File: src/rtl/mu0_mem_pkg.sv
// rtl/mu0_mem_pkg.sv - shared FSM type and constants for the MU0 memory arbiter
package mu0_mem_pkg;

  typedef enum logic [1:0] {
    ST_IDLE,
    ST_ISSUE,
    ST_WAIT,
    ST_DONE
  } state_t;

  localparam int DEF_DATA_W  = 16;
  localparam int DEF_ADDR_W  = 16;
  localparam int MEM_LAT_MIN = 1;
  localparam int MEM_LAT_MAX = 4;
  localparam int LAT_CNT_W   = $clog2(MEM_LAT_MAX);

  // Out-of-range latencies are pulled into the supported window so the counter never wraps.
  function automatic int clamp_mem_lat(input int lat);
    if (lat < MEM_LAT_MIN) return MEM_LAT_MIN;
    if (lat > MEM_LAT_MAX) return MEM_LAT_MAX;
    return lat;
  endfunction

endpackage

File: src/rtl/mu0_mem_arbiter_if.sv
// rtl/mu0_mem_arbiter_if.sv - host, core-port and memory bus bundle of the MU0 memory arbiter
interface mu0_mem_arbiter_if
  import mu0_mem_pkg::*;
#(
  parameter int DATA_W  = DEF_DATA_W,
  parameter int ADDR_W  = DEF_ADDR_W,
  parameter int N_PORTS = 2
);
  logic                        host_en;
  logic                        host_req;
  logic                        host_rnw;
  logic [ADDR_W-1:0]           host_addr;
  logic [DATA_W-1:0]           host_wdata;
  logic [DATA_W-1:0]           host_rdata;
  logic                        host_ack;
  logic [N_PORTS-1:0]          req;
  logic [N_PORTS-1:0]          rnw;
  logic [N_PORTS*ADDR_W-1:0]   addr;
  logic [N_PORTS*DATA_W-1:0]   wdata;
  logic [N_PORTS-1:0]          ack;
  logic [DATA_W-1:0]           rdata;
  logic                        mem_rq;
  logic                        mem_rnw;
  logic [ADDR_W-1:0]           mem_addr;
  logic [DATA_W-1:0]           mem_wdata;
  logic [DATA_W-1:0]           mem_rdata;
  logic                        busy;

  modport slave (
    input  host_en, host_req, host_rnw, host_addr, host_wdata,
    input  req, rnw, addr, wdata, mem_rdata,
    output host_rdata, host_ack, ack, rdata,
    output mem_rq, mem_rnw, mem_addr, mem_wdata, busy
  );

  modport master (
    output host_en, host_req, host_rnw, host_addr, host_wdata,
    output req, rnw, addr, wdata, mem_rdata,
    input  host_rdata, host_ack, ack, rdata,
    input  mem_rq, mem_rnw, mem_addr, mem_wdata, busy
  );

endinterface

File: src/rtl/mu0_rr_arbiter.sv
// rtl/mu0_rr_arbiter.sv - combinational round-robin picker, search starts at i_ptr
module mu0_rr_arbiter #(
  parameter int N_PORTS = 2,
  parameter int IW      = (N_PORTS > 1) ? $clog2(N_PORTS) : 1
) (
  input  logic [N_PORTS-1:0] i_req,
  input  logic [IW-1:0]      i_ptr,
  output logic [N_PORTS-1:0] o_gnt,
  output logic [IW-1:0]      o_idx
);

  logic [IW:0] w_pos;
  logic        w_found;

  always_comb begin
    o_gnt   = '0;
    o_idx   = '0;
    w_found = 1'b0;
    w_pos   = '0;
    for (int i = 0; i < N_PORTS; i++) begin
      // One extra bit so ptr+i can be folded back below N_PORTS for non-power-of-two counts.
      w_pos = {1'b0, i_ptr} + (IW+1)'(i);
      if (w_pos >= (IW+1)'(N_PORTS)) w_pos = w_pos - (IW+1)'(N_PORTS);
      if (!w_found && i_req[w_pos[IW-1:0]]) begin
        w_found                = 1'b1;
        o_gnt[w_pos[IW-1:0]]   = 1'b1;
        o_idx                  = w_pos[IW-1:0];
      end
    end
  end

endmodule

File: src/rtl/mu0_mem_arbiter.sv
// rtl/mu0_mem_arbiter.sv - registered host/core arbiter in front of the single-ported MU0 memory
module mu0_mem_arbiter
  import mu0_mem_pkg::*;
#(
  parameter int DATA_W  = DEF_DATA_W,
  parameter int ADDR_W  = DEF_ADDR_W,
  parameter int N_PORTS = 2,
  parameter int MEM_LAT = 1
) (
  input logic              clk,
  input logic              rst,
  mu0_mem_arbiter_if.slave bus
);

  localparam int IW  = (N_PORTS > 1) ? $clog2(N_PORTS) : 1;
  localparam int LAT = clamp_mem_lat(MEM_LAT);

  state_t               r_state;
  logic [LAT_CNT_W-1:0] r_cnt;
  logic                 r_host_sel;
  logic [IW-1:0]        r_gnt_idx;
  logic [IW-1:0]        r_rr_ptr;
  logic                 r_rnw;
  logic [ADDR_W-1:0]    r_addr;
  logic [DATA_W-1:0]    r_wdata;
  logic                 r_mem_rq;
  logic [N_PORTS-1:0]   r_ack;
  logic                 r_host_ack;
  logic [DATA_W-1:0]    r_rdata;
  logic [DATA_W-1:0]    r_host_rdata;
  logic                 r_busy;

  logic [N_PORTS-1:0]   w_gnt;
  logic [IW-1:0]        w_idx;
  logic                 w_any;
  logic                 w_sel_rnw;
  logic [ADDR_W-1:0]    w_sel_addr;
  logic [DATA_W-1:0]    w_sel_wdata;

  mu0_rr_arbiter #(.N_PORTS(N_PORTS), .IW(IW)) u_rr (
    .i_req (bus.req),
    .i_ptr (r_rr_ptr),
    .o_gnt (w_gnt),
    .o_idx (w_idx)
  );

  assign w_any     = |w_gnt;
  assign w_sel_rnw = bus.rnw[w_idx];

  always_comb begin
    w_sel_addr  = '0;
    w_sel_wdata = '0;
    for (int i = 0; i < N_PORTS; i++) begin
      if (w_idx == IW'(i)) begin
        w_sel_addr  = bus.addr[i*ADDR_W +: ADDR_W];
        w_sel_wdata = bus.wdata[i*DATA_W +: DATA_W];
      end
    end
  end

  always_ff @(posedge clk or posedge rst) begin
    if (rst) begin
      r_state      <= ST_IDLE;
      r_cnt        <= '0;
      r_host_sel   <= 1'b0;
      r_gnt_idx    <= '0;
      r_rr_ptr     <= '0;
      r_rnw        <= 1'b1;
      r_addr       <= '0;
      r_wdata      <= '0;
      r_mem_rq     <= 1'b0;
      r_ack        <= '0;
      r_host_ack   <= 1'b0;
      r_rdata      <= '0;
      r_host_rdata <= '0;
      r_busy       <= 1'b0;
    end else begin
      r_mem_rq   <= 1'b0;
      r_ack      <= '0;
      r_host_ack <= 1'b0;
      case (r_state)
        ST_IDLE: begin
          // Payload is frozen here; later changes by the requester are ignored.
          if (bus.host_en && bus.host_req) begin
            r_host_sel <= 1'b1;
            r_rnw      <= bus.host_rnw;
            r_addr     <= bus.host_addr;
            r_wdata    <= bus.host_wdata;
            r_mem_rq   <= 1'b1;
            r_busy     <= 1'b1;
            r_state    <= ST_ISSUE;
          end else if (!bus.host_en && w_any) begin
            r_host_sel <= 1'b0;
            r_gnt_idx  <= w_idx;
            r_rnw      <= w_sel_rnw;
            r_addr     <= w_sel_addr;
            r_wdata    <= w_sel_wdata;
            r_mem_rq   <= 1'b1;
            r_busy     <= 1'b1;
            r_state    <= ST_ISSUE;
          end
        end
        ST_ISSUE: begin
          r_cnt   <= LAT_CNT_W'(LAT - 1);
          r_state <= (LAT > 1) ? ST_WAIT : ST_DONE;
        end
        ST_WAIT: begin
          r_cnt <= r_cnt - 1'b1;
          if (r_cnt == LAT_CNT_W'(1)) r_state <= ST_DONE;
        end
        ST_DONE: begin
          if (r_rnw) begin
            if (r_host_sel) r_host_rdata <= bus.mem_rdata;
            else            r_rdata      <= bus.mem_rdata;
          end
          if (r_host_sel) begin
            r_host_ack <= 1'b1;
          end else begin
            r_ack[r_gnt_idx] <= 1'b1;
            r_rr_ptr         <= (r_gnt_idx == IW'(N_PORTS - 1)) ? '0 : r_gnt_idx + 1'b1;
          end
          r_busy  <= 1'b0;
          r_state <= ST_IDLE;
        end
        default: r_state <= ST_IDLE;
      endcase
    end
  end

  assign bus.mem_rq     = r_mem_rq;
  assign bus.mem_rnw    = r_rnw;
  assign bus.mem_addr   = r_addr;
  assign bus.mem_wdata  = r_wdata;
  assign bus.ack        = r_ack;
  assign bus.host_ack   = r_host_ack;
  assign bus.rdata      = r_rdata;
  assign bus.host_rdata = r_host_rdata;
  assign bus.busy       = r_busy;

endmodule
File: src/flat_wrapper.sv
// flat-port wrapper written by rule: the top's interface ports become plain ports
module mu0_mem_arbiter_flat import mu0_mem_pkg::*;
#(
  parameter int DATA_W  = DEF_DATA_W,
  parameter int ADDR_W  = DEF_ADDR_W,
  parameter int N_PORTS = 2,
  parameter int MEM_LAT = 1
)
  (clk, rst, bus_host_en, bus_host_req, bus_host_rnw, bus_host_addr, bus_host_wdata, bus_req, bus_rnw, bus_addr, bus_wdata, bus_mem_rdata, bus_host_rdata, bus_host_ack, bus_ack, bus_rdata, bus_mem_rq, bus_mem_rnw, bus_mem_addr, bus_mem_wdata, bus_busy);
  mu0_mem_arbiter_if #(.DATA_W(DATA_W), .ADDR_W(ADDR_W), .N_PORTS(N_PORTS)) bus_i ();
  input logic clk;
  input logic rst;
  input wire logic [$bits(bus_i.host_en)-1:0] bus_host_en;
  input wire logic [$bits(bus_i.host_req)-1:0] bus_host_req;
  input wire logic [$bits(bus_i.host_rnw)-1:0] bus_host_rnw;
  input wire logic [$bits(bus_i.host_addr)-1:0] bus_host_addr;
  input wire logic [$bits(bus_i.host_wdata)-1:0] bus_host_wdata;
  input wire logic [$bits(bus_i.req)-1:0] bus_req;
  input wire logic [$bits(bus_i.rnw)-1:0] bus_rnw;
  input wire logic [$bits(bus_i.addr)-1:0] bus_addr;
  input wire logic [$bits(bus_i.wdata)-1:0] bus_wdata;
  input wire logic [$bits(bus_i.mem_rdata)-1:0] bus_mem_rdata;
  output wire logic [$bits(bus_i.host_rdata)-1:0] bus_host_rdata;
  output wire logic [$bits(bus_i.host_ack)-1:0] bus_host_ack;
  output wire logic [$bits(bus_i.ack)-1:0] bus_ack;
  output wire logic [$bits(bus_i.rdata)-1:0] bus_rdata;
  output wire logic [$bits(bus_i.mem_rq)-1:0] bus_mem_rq;
  output wire logic [$bits(bus_i.mem_rnw)-1:0] bus_mem_rnw;
  output wire logic [$bits(bus_i.mem_addr)-1:0] bus_mem_addr;
  output wire logic [$bits(bus_i.mem_wdata)-1:0] bus_mem_wdata;
  output wire logic [$bits(bus_i.busy)-1:0] bus_busy;
  assign bus_i.host_en = bus_host_en;
  assign bus_i.host_req = bus_host_req;
  assign bus_i.host_rnw = bus_host_rnw;
  assign bus_i.host_addr = bus_host_addr;
  assign bus_i.host_wdata = bus_host_wdata;
  assign bus_i.req = bus_req;
  assign bus_i.rnw = bus_rnw;
  assign bus_i.addr = bus_addr;
  assign bus_i.wdata = bus_wdata;
  assign bus_i.mem_rdata = bus_mem_rdata;
  assign bus_host_rdata = bus_i.host_rdata;
  assign bus_host_ack = bus_i.host_ack;
  assign bus_ack = bus_i.ack;
  assign bus_rdata = bus_i.rdata;
  assign bus_mem_rq = bus_i.mem_rq;
  assign bus_mem_rnw = bus_i.mem_rnw;
  assign bus_mem_addr = bus_i.mem_addr;
  assign bus_mem_wdata = bus_i.mem_wdata;
  assign bus_busy = bus_i.busy;
  mu0_mem_arbiter #(.DATA_W(DATA_W), .ADDR_W(ADDR_W), .N_PORTS(N_PORTS), .MEM_LAT(MEM_LAT)) u_core (.clk(clk), .rst(rst), .bus(bus_i));
endmodule
File: config.mk
export PLATFORM = asap7
export DESIGN_NAME = mu0_mem_arbiter_flat
export DESIGN_NICKNAME = d
export VERILOG_FILES = /design/src/rtl/mu0_mem_pkg.sv /design/src/rtl/mu0_mem_arbiter_if.sv /design/src/rtl/mu0_rr_arbiter.sv /design/src/rtl/mu0_mem_arbiter.sv /design/src/flat_wrapper.sv
export SDC_FILE = /design/constraint.sdc
export NUM_CORES = 1
export LEC_CHECK = 0
export BUFFER_PORTS_ARGS = -buffer_cell BUFx2_ASAP7_75t_R
export CAP_MARGIN = 20
export CORE_UTILIZATION = 50
export CORNER = TC
export CTS_CLUSTER_SIZE = 10
export DETAILED_ROUTE_END_ITERATION = 6
export PLACE_DENSITY = 0.83
export SETUP_SLACK_MARGIN = 30.0
export SYNTH_ARGS = -nofsm -noshare
export SYNTH_HDL_FRONTEND = slang
export SYNTH_SLANG_ARGS = --single-unit
File: constraint.sdc
# times in ps, capacitances in fF
create_clock -name clk -period 720 [get_ports clk]
set_clock_uncertainty 10 [all_clocks]
set_input_delay 144 -clock clk [delete_from_list [all_inputs] [get_ports clk]]
set_output_delay 144 -clock clk [all_outputs]
set_load 2 [all_outputs]
# After elaboration in Yosys (flattened, before gate mapping)
# Cells that the tools add are included.
# totals
input_bits	121
regBits	77
# op_classes
reduce_logical	20
addsub	5
eq_ne	6
bitwise_logic	3
muxes	45
order_cmp	9
# op_table
operator	count
two-way mux 16 bit	6
two-way mux 1 bit	26
two-way mux 2 bit	7
AND reduction 3 bit	3
< comparator 1 x 2 -> 1 bit (second input constant)	4
one-hot mux 2 bit (4 select lines)	1
AND reduction 2 bit	4
logical AND 1 bit	6
nonzero test 2 bit	3
== test 2 x 1 -> 1 bit (second input constant)	2
== test 2 bit (second input constant)	2
one-hot mux 2 bit (2 select lines)	1
demux 1 bit (select 1 bit)	3
>= comparator 1 bit (second input constant)	3
!= test 3 x 1 -> 1 bit (second input constant)	1
adder 1 x 1 -> 2 bit (second input constant)	1
>= comparator 1 x 2 -> 1 bit (second input constant)	1
>= comparator 2 bit (second input constant)	1
zero test 1 bit	2
zero test 2 bit	1
!= test 2 x 1 -> 1 bit (second input constant)	1
inverter 1 bit	2
OR 2 bit	1
one-hot mux 1 bit (2 select lines)	1
4 further kinds	5

# Logic depth before layout (Yosys ltp)
# logic_depth
word_depth	14
mapped_depth	7
mapped_depth_nobuf	6

# By module
# A second synthesis with hierarchy kept.
# unflattened
cells_unflattened	487
hier_area_um2	63.233
# by_module_without_submodules
mod	n_inst	seq_area_each_um2	cells_each	area_per_inst_um2
mu0_mem_arbiter	1	29.189	483	62.884
mu0_rr_arbiter	1	0.000	4	0.350

# Worst setup path after synthesis
# No wires, ideal clock.
# synth_path
kind	input port to flip-flop
startpoint	in bus_host_en
endpoint	reg u_core.r_addr[10] (netlist: u_core.bus.mem_addr[10])
slack_ps	400.1
t_required_ps	701.3
setup_ps	8.7
arrival_ps	301.2
stages	7
n_path_buf	1
cell_sequence	OR3x1 OA21x2 NAND2x2 INVx4 BUFx6f OA21x2 AO32x1
# synth_via
elab_chain_len	4
# synth_lines
item	line	rtl
from (decl)	flat_wrapper.sv:13	input wire logic [$bits(bus_i.host_en)-1:0] bus_host_en;
zero test 1 bit	mu0_mem_arbiter.sv:92	end else if (!bus.host_en && w_any) begin
logical AND 1 bit	mu0_mem_arbiter.sv:92	
nonzero test 2 bit (no line)	n/a	
AND reduction 2 bit (no line)	n/a	
to (signal assigned)	mu0_mem_arbiter.sv:87	r_addr <= bus.host_addr;
to (signal assigned)	mu0_mem_arbiter.sv:96	r_addr <= w_sel_addr;
to (decl)	mu0_mem_arbiter.sv:24	logic [ADDR_W-1:0] r_addr;
# Parallel ways exist; a longest one is shown, timed or not.
# A chain may end at the register's enable or synchronous reset.

# Worst setup path after layout
# layout_path
startpoint	in bus_host_en
endpoint	reg u_core.r_addr[14] (netlist: u_core.bus.mem_addr[14])
# The elaborated chain is that of the path after synthesis.

==> impl_metrics.py <==
metrics = {
    "floorplanning": {
        "floorplan.initialDensity_pct": 51.40,
        "die_height_um": 12.76,
        "fp.dieArea_um2": 162.8,
        "placementRows": 39,
        "floorplan.core_area_um2": 112.6,
        "die_w_um": 12.76,
        "ioPinCount": 191,
    },
    "logic_synthesis": {
        "synth.top_cell.area_share_pct": 50.44,
        "ys_async_sr_fraction_pct": 100.0,
        "yosys.area.top_type": "DFFASRHQNx1_ASAP7_75t_R",
        "synth.yosys.warnings": 1,
        "syn_inst": 418,
        "synthTopCellsByArea": "DFFASRHQNx1_ASAP7_75t_R 50%, OA21x2_ASAP7_75t_R 12%, OR3x1_ASAP7_75t_R 10%, AO32x1_ASAP7_75t_R 7.1%, INVx1_ASAP7_75t_R 5.9%",
        "syn_area_um2": 57.87,
        "postSynthAreaPerCell_um2": 0.1384,
        "postSynth.topFlopCell": "DFFASRHQNx1_ASAP7_75t_R",
        "post_synth_most_frequent_cells": "78 x INVx1_ASAP7_75t_R, 77 x DFFASRHQNx1_ASAP7_75t_R, 68 x OR3x1_ASAP7_75t_R",
        "number_of_different_library_cells_in_the_post_synthesis_netlist": 24,
        "most_common_cell_in_the_netlist": "INVx1_ASAP7_75t_R",
        "synth_sequential_area_ratio_pct": 50.44,
        "synth.ff_latch_count": 77,
    },
    "setup_path": {
        "critPathCapture": "u_core.bus.mem_addr[14]",
        "rr_worst_depth": 5,
        "critical_path.startpoint": "bus_host_en",
        "crit-reg2reg-capture": "u_core.bus.mem_addr[14]",
        "startpoint_type": "input pin",
        "cp.arrival_ps": 422,
        "criticalPathCategory": "input pin to flop",
        "r2r_start": "u_core.r_state[0]",
        "register_to_register_path_setup_slack_ps": 359,
        "worstPathRequired_ps": 765,
        "crit_path_max_fanout": 35,
        "end_kind": "flop",
    },
    "detailed_routing": {
        "drt-total-wl_um": 1382,
        "antenna_violating_nets_post_route": 0,
        "num_vias": 4850,
        "post_drt_via_cell_ratio": 6.475,
        "drt_first_pass_iters": 4,
        "detail_route.drc_violations": 0,
        "avgRoutedWirePerCell_um": 1.845,
        "drt_iter0_drc": 103,
    },
    "sta": {
        "grt_setup_unrepaired": "false",
        "achievable-frequency_mhz": 2647,
        "slew_headroom_pct": 21.93,
        "worst_slew_pin_slew_ps": 249.8,
        "setup_total_negative_slack_ps": 0,
        "final-max-slew-violation-count": 0,
        "final_period_minus_worst_setup_slack_ps": 377.8,
        "timing.final.setup_violations": 0,
        "setup_slack_ps": 342.2,
        "post-route-period-util_pct": 52.48,
        "finalHoldViolations": 0,
    },
    "global_route": {
        "global_route.overflow_total": 0,
        "combined_global_route_utilization_of_all_metal_layers_pct": 10.29,
        "gr-max-usage-layer": "M2",
        "grt.m4_usage_pct": 6.388,
        "via_count_of_the_first_global_routing_pass": 4642,
        "use_m3_pct": 17.32,
        "wire_length_of_the_first_global_routing_pass_um": 2183,
        "largest_net_degree_at_the_start_of_global_routing": 68,
        "grt_use_m2_pct": 22.80,
    },
    "clock_tree": {
        "cts.path.max_buffers": 2,
        "cts_tree": "done",
        "path_clk_slew_ps": 24,
        "clock_latency_ps": 62,
        "post_cts_repair_timing_setup_buffer_count": 0,
        "cts_inserted_buffers": 9,
        "post_cts.resized_instances": 0,
        "clock-root-buffer": "BUFx4_ASAP7_75t_R",
        "cts.htree.levels": 3,
        "cts_sinks": 77,
        "ctsHoldBuffers": 0,
    },
    "power_and_ir_drop": {
        "leakage_dissipation_nw": 49.44,
        "fin_total_pwr_mw": 0.6718,
        "power_density_nw_per_um2": 8761,
        "max-vdd-ir-drop_mv": 3.805,
    },
    "placed_design": {
        "routabilityCongestion": 0.5445,
        "place.detailed.hpwl_um": 1033,
        "placed_cell_area_um2": 74.82,
        "port_buffers": 190,
        "preCtsSetupSlack_ps": 295.4,
    },
    "run_status": {
        "outcome": "finished, final reports clean",
    },
    "min_path": {
        "whs_path_cells": 1,
        "type_of_the_worst_min_delay_path": "flop to flop",
    },
    "job": {
        "cap_violations": 0,
    },
    "layout": {
        "syn2layout_area_growth_pct": 32.50,
        "postLayoutCellArea_um2": 76.68,
        "fillCellCount": 615,
        "finish.net_count": 787,
        "drive_above_1_share_pct": 42.32,
        "num_antenna_cells": 0,
    },
}
## worst max-delay path, stage by stage
cell and delay, ps:
BUFx2_ASAP7_75t_R 21, OR3x1_ASAP7_75t_R 30, OA21x2_ASAP7_75t_R 23, NAND2x2_ASAP7_75t_R 55, INVx4_ASAP7_75t_R 51, OA21x2_ASAP7_75t_R 37, AO32x1_ASAP7_75t_R 33
## stage by stage
step                std cells  hold slack [ps]  util [%]
floorplan                 494            45.05         -
global placement          733            47.61     66.46
detailed placement        733            47.07     66.46
CTS                       749            46.45     68.10
global route              749            47.33     68.10
finish                    749            45.99     68.10
## final cells by class
class | count | area, µm² | share of cell area [%]
tie cells | 77 | 3.368 | 4.392
clock inverters | 4 | 0.3208 | 0.4183
repair buffers | 192 | 14.03 | 18.29
well taps | 78 | 2.274 | 2.966
clock buffers | 12 | 1.531 | 1.997
flip-flops and latches | 77 | 29.19 | 38.07
inverters | 79 | 3.514 | 4.583
multi-input cells | 230 | 22.45 | 29.28
## worst min path at each step
stage / startpoint / end / slack, ps
global placement: u_core.bus.busy / u_core.bus.busy / 48
global route: u_core.bus.busy / u_core.bus.busy / 47
floorplan: u_core.bus.busy / u_core.bus.busy / 45
CTS: u_core.bus.busy / u_core.bus.busy / 46
detailed placement: u_core.bus.busy / u_core.bus.busy / 47
finish: u_core.bus.busy / u_core.bus.busy / 46
## registers in the layout, summed over array words and instances, names as in the netlist
name                   count
u_core.bus.mem_rnw         1
u_core.bus.host_rdata     16
u_core.r_rr_ptr            1
u_core.bus.ack             2
u_core.r_host_sel          1
u_core.bus.host_ack        1
u_core.r_cnt               2
u_core.bus.rdata          16
u_core.bus.busy            1
u_core.bus.mem_rq          1
u_core.r_state             2
u_core.bus.mem_addr       16
u_core.r_gnt_idx           1
u_core.bus.mem_wdata      16
## kinds of logic (layout without fill, tap and decap cells)
kind of cell | after synthesis | count (layout) | share of synthesized area [%]
compound gates | 107 | 107 | 19.78
xor+xnor | 2 | 2 | 0.5543
buf+inv | 110 | 287 | 10.68
flops | 77 | 77 | 50.44
other cells | 1 | 77 | 0.07559
simple gates | 121 | 121 | 18.47
## report_power, final
| part | internal [mW] | leakage [nW] | total, mW | switching (mW) |
|---|---|---|---|---|
| logic | 0.169 | 33.5 | 0.326 | 0.156 |
| registers | 0.220 | 13.6 | 0.259 | 0.0392 |
| clock network | 0.0423 | 2.35 | 0.0865 | 0.0442 |
## cells in the final DEF, fill, tap and decap left out
cell	instances
AND2x2_ASAP7_75t_R	3
AND3x1_ASAP7_75t_R	3
AO21x1_ASAP7_75t_R	2
AO32x1_ASAP7_75t_R	35
AOI21x1_ASAP7_75t_R	1
BUFx10_ASAP7_75t_R	3
BUFx2_ASAP7_75t_R	190
BUFx3_ASAP7_75t_R	2
BUFx4_ASAP7_75t_R	9
DFFASRHQNx1_ASAP7_75t_R	77
INVx1_ASAP7_75t_R	77
INVx2_ASAP7_75t_R	1
INVx3_ASAP7_75t_R	2
INVx4_ASAP7_75t_R	3
NAND2x1_ASAP7_75t_R	38
NAND2x2_ASAP7_75t_R	1
NOR2x1_ASAP7_75t_R	4
OA21x2_ASAP7_75t_R	67
OAI21x1_ASAP7_75t_R	2
OR2x2_ASAP7_75t_R	1
OR3x1_ASAP7_75t_R	68
OR4x1_ASAP7_75t_R	3
TIEHIx1_ASAP7_75t_R	77
XNOR2x2_ASAP7_75t_R	1
XOR2x2_ASAP7_75t_R	1
## routing by layer
| layer | share of wire [%] | routed length (µm) | up-vias |
|---|---|---|---|
| M2 | 35 | 477 | 2513 |
| M1 | - | - | 1819 |
| M4 | 17 | 231 | 99 |
| M7 | 0 | 0 | - |
| M5 | 6.9 | 95 | 0 |
| M3 | 42 | 578 | 419 |
| M6 | 0 | 0 | 0 |
Note: power is estimated with default switching activity, not from simulation.
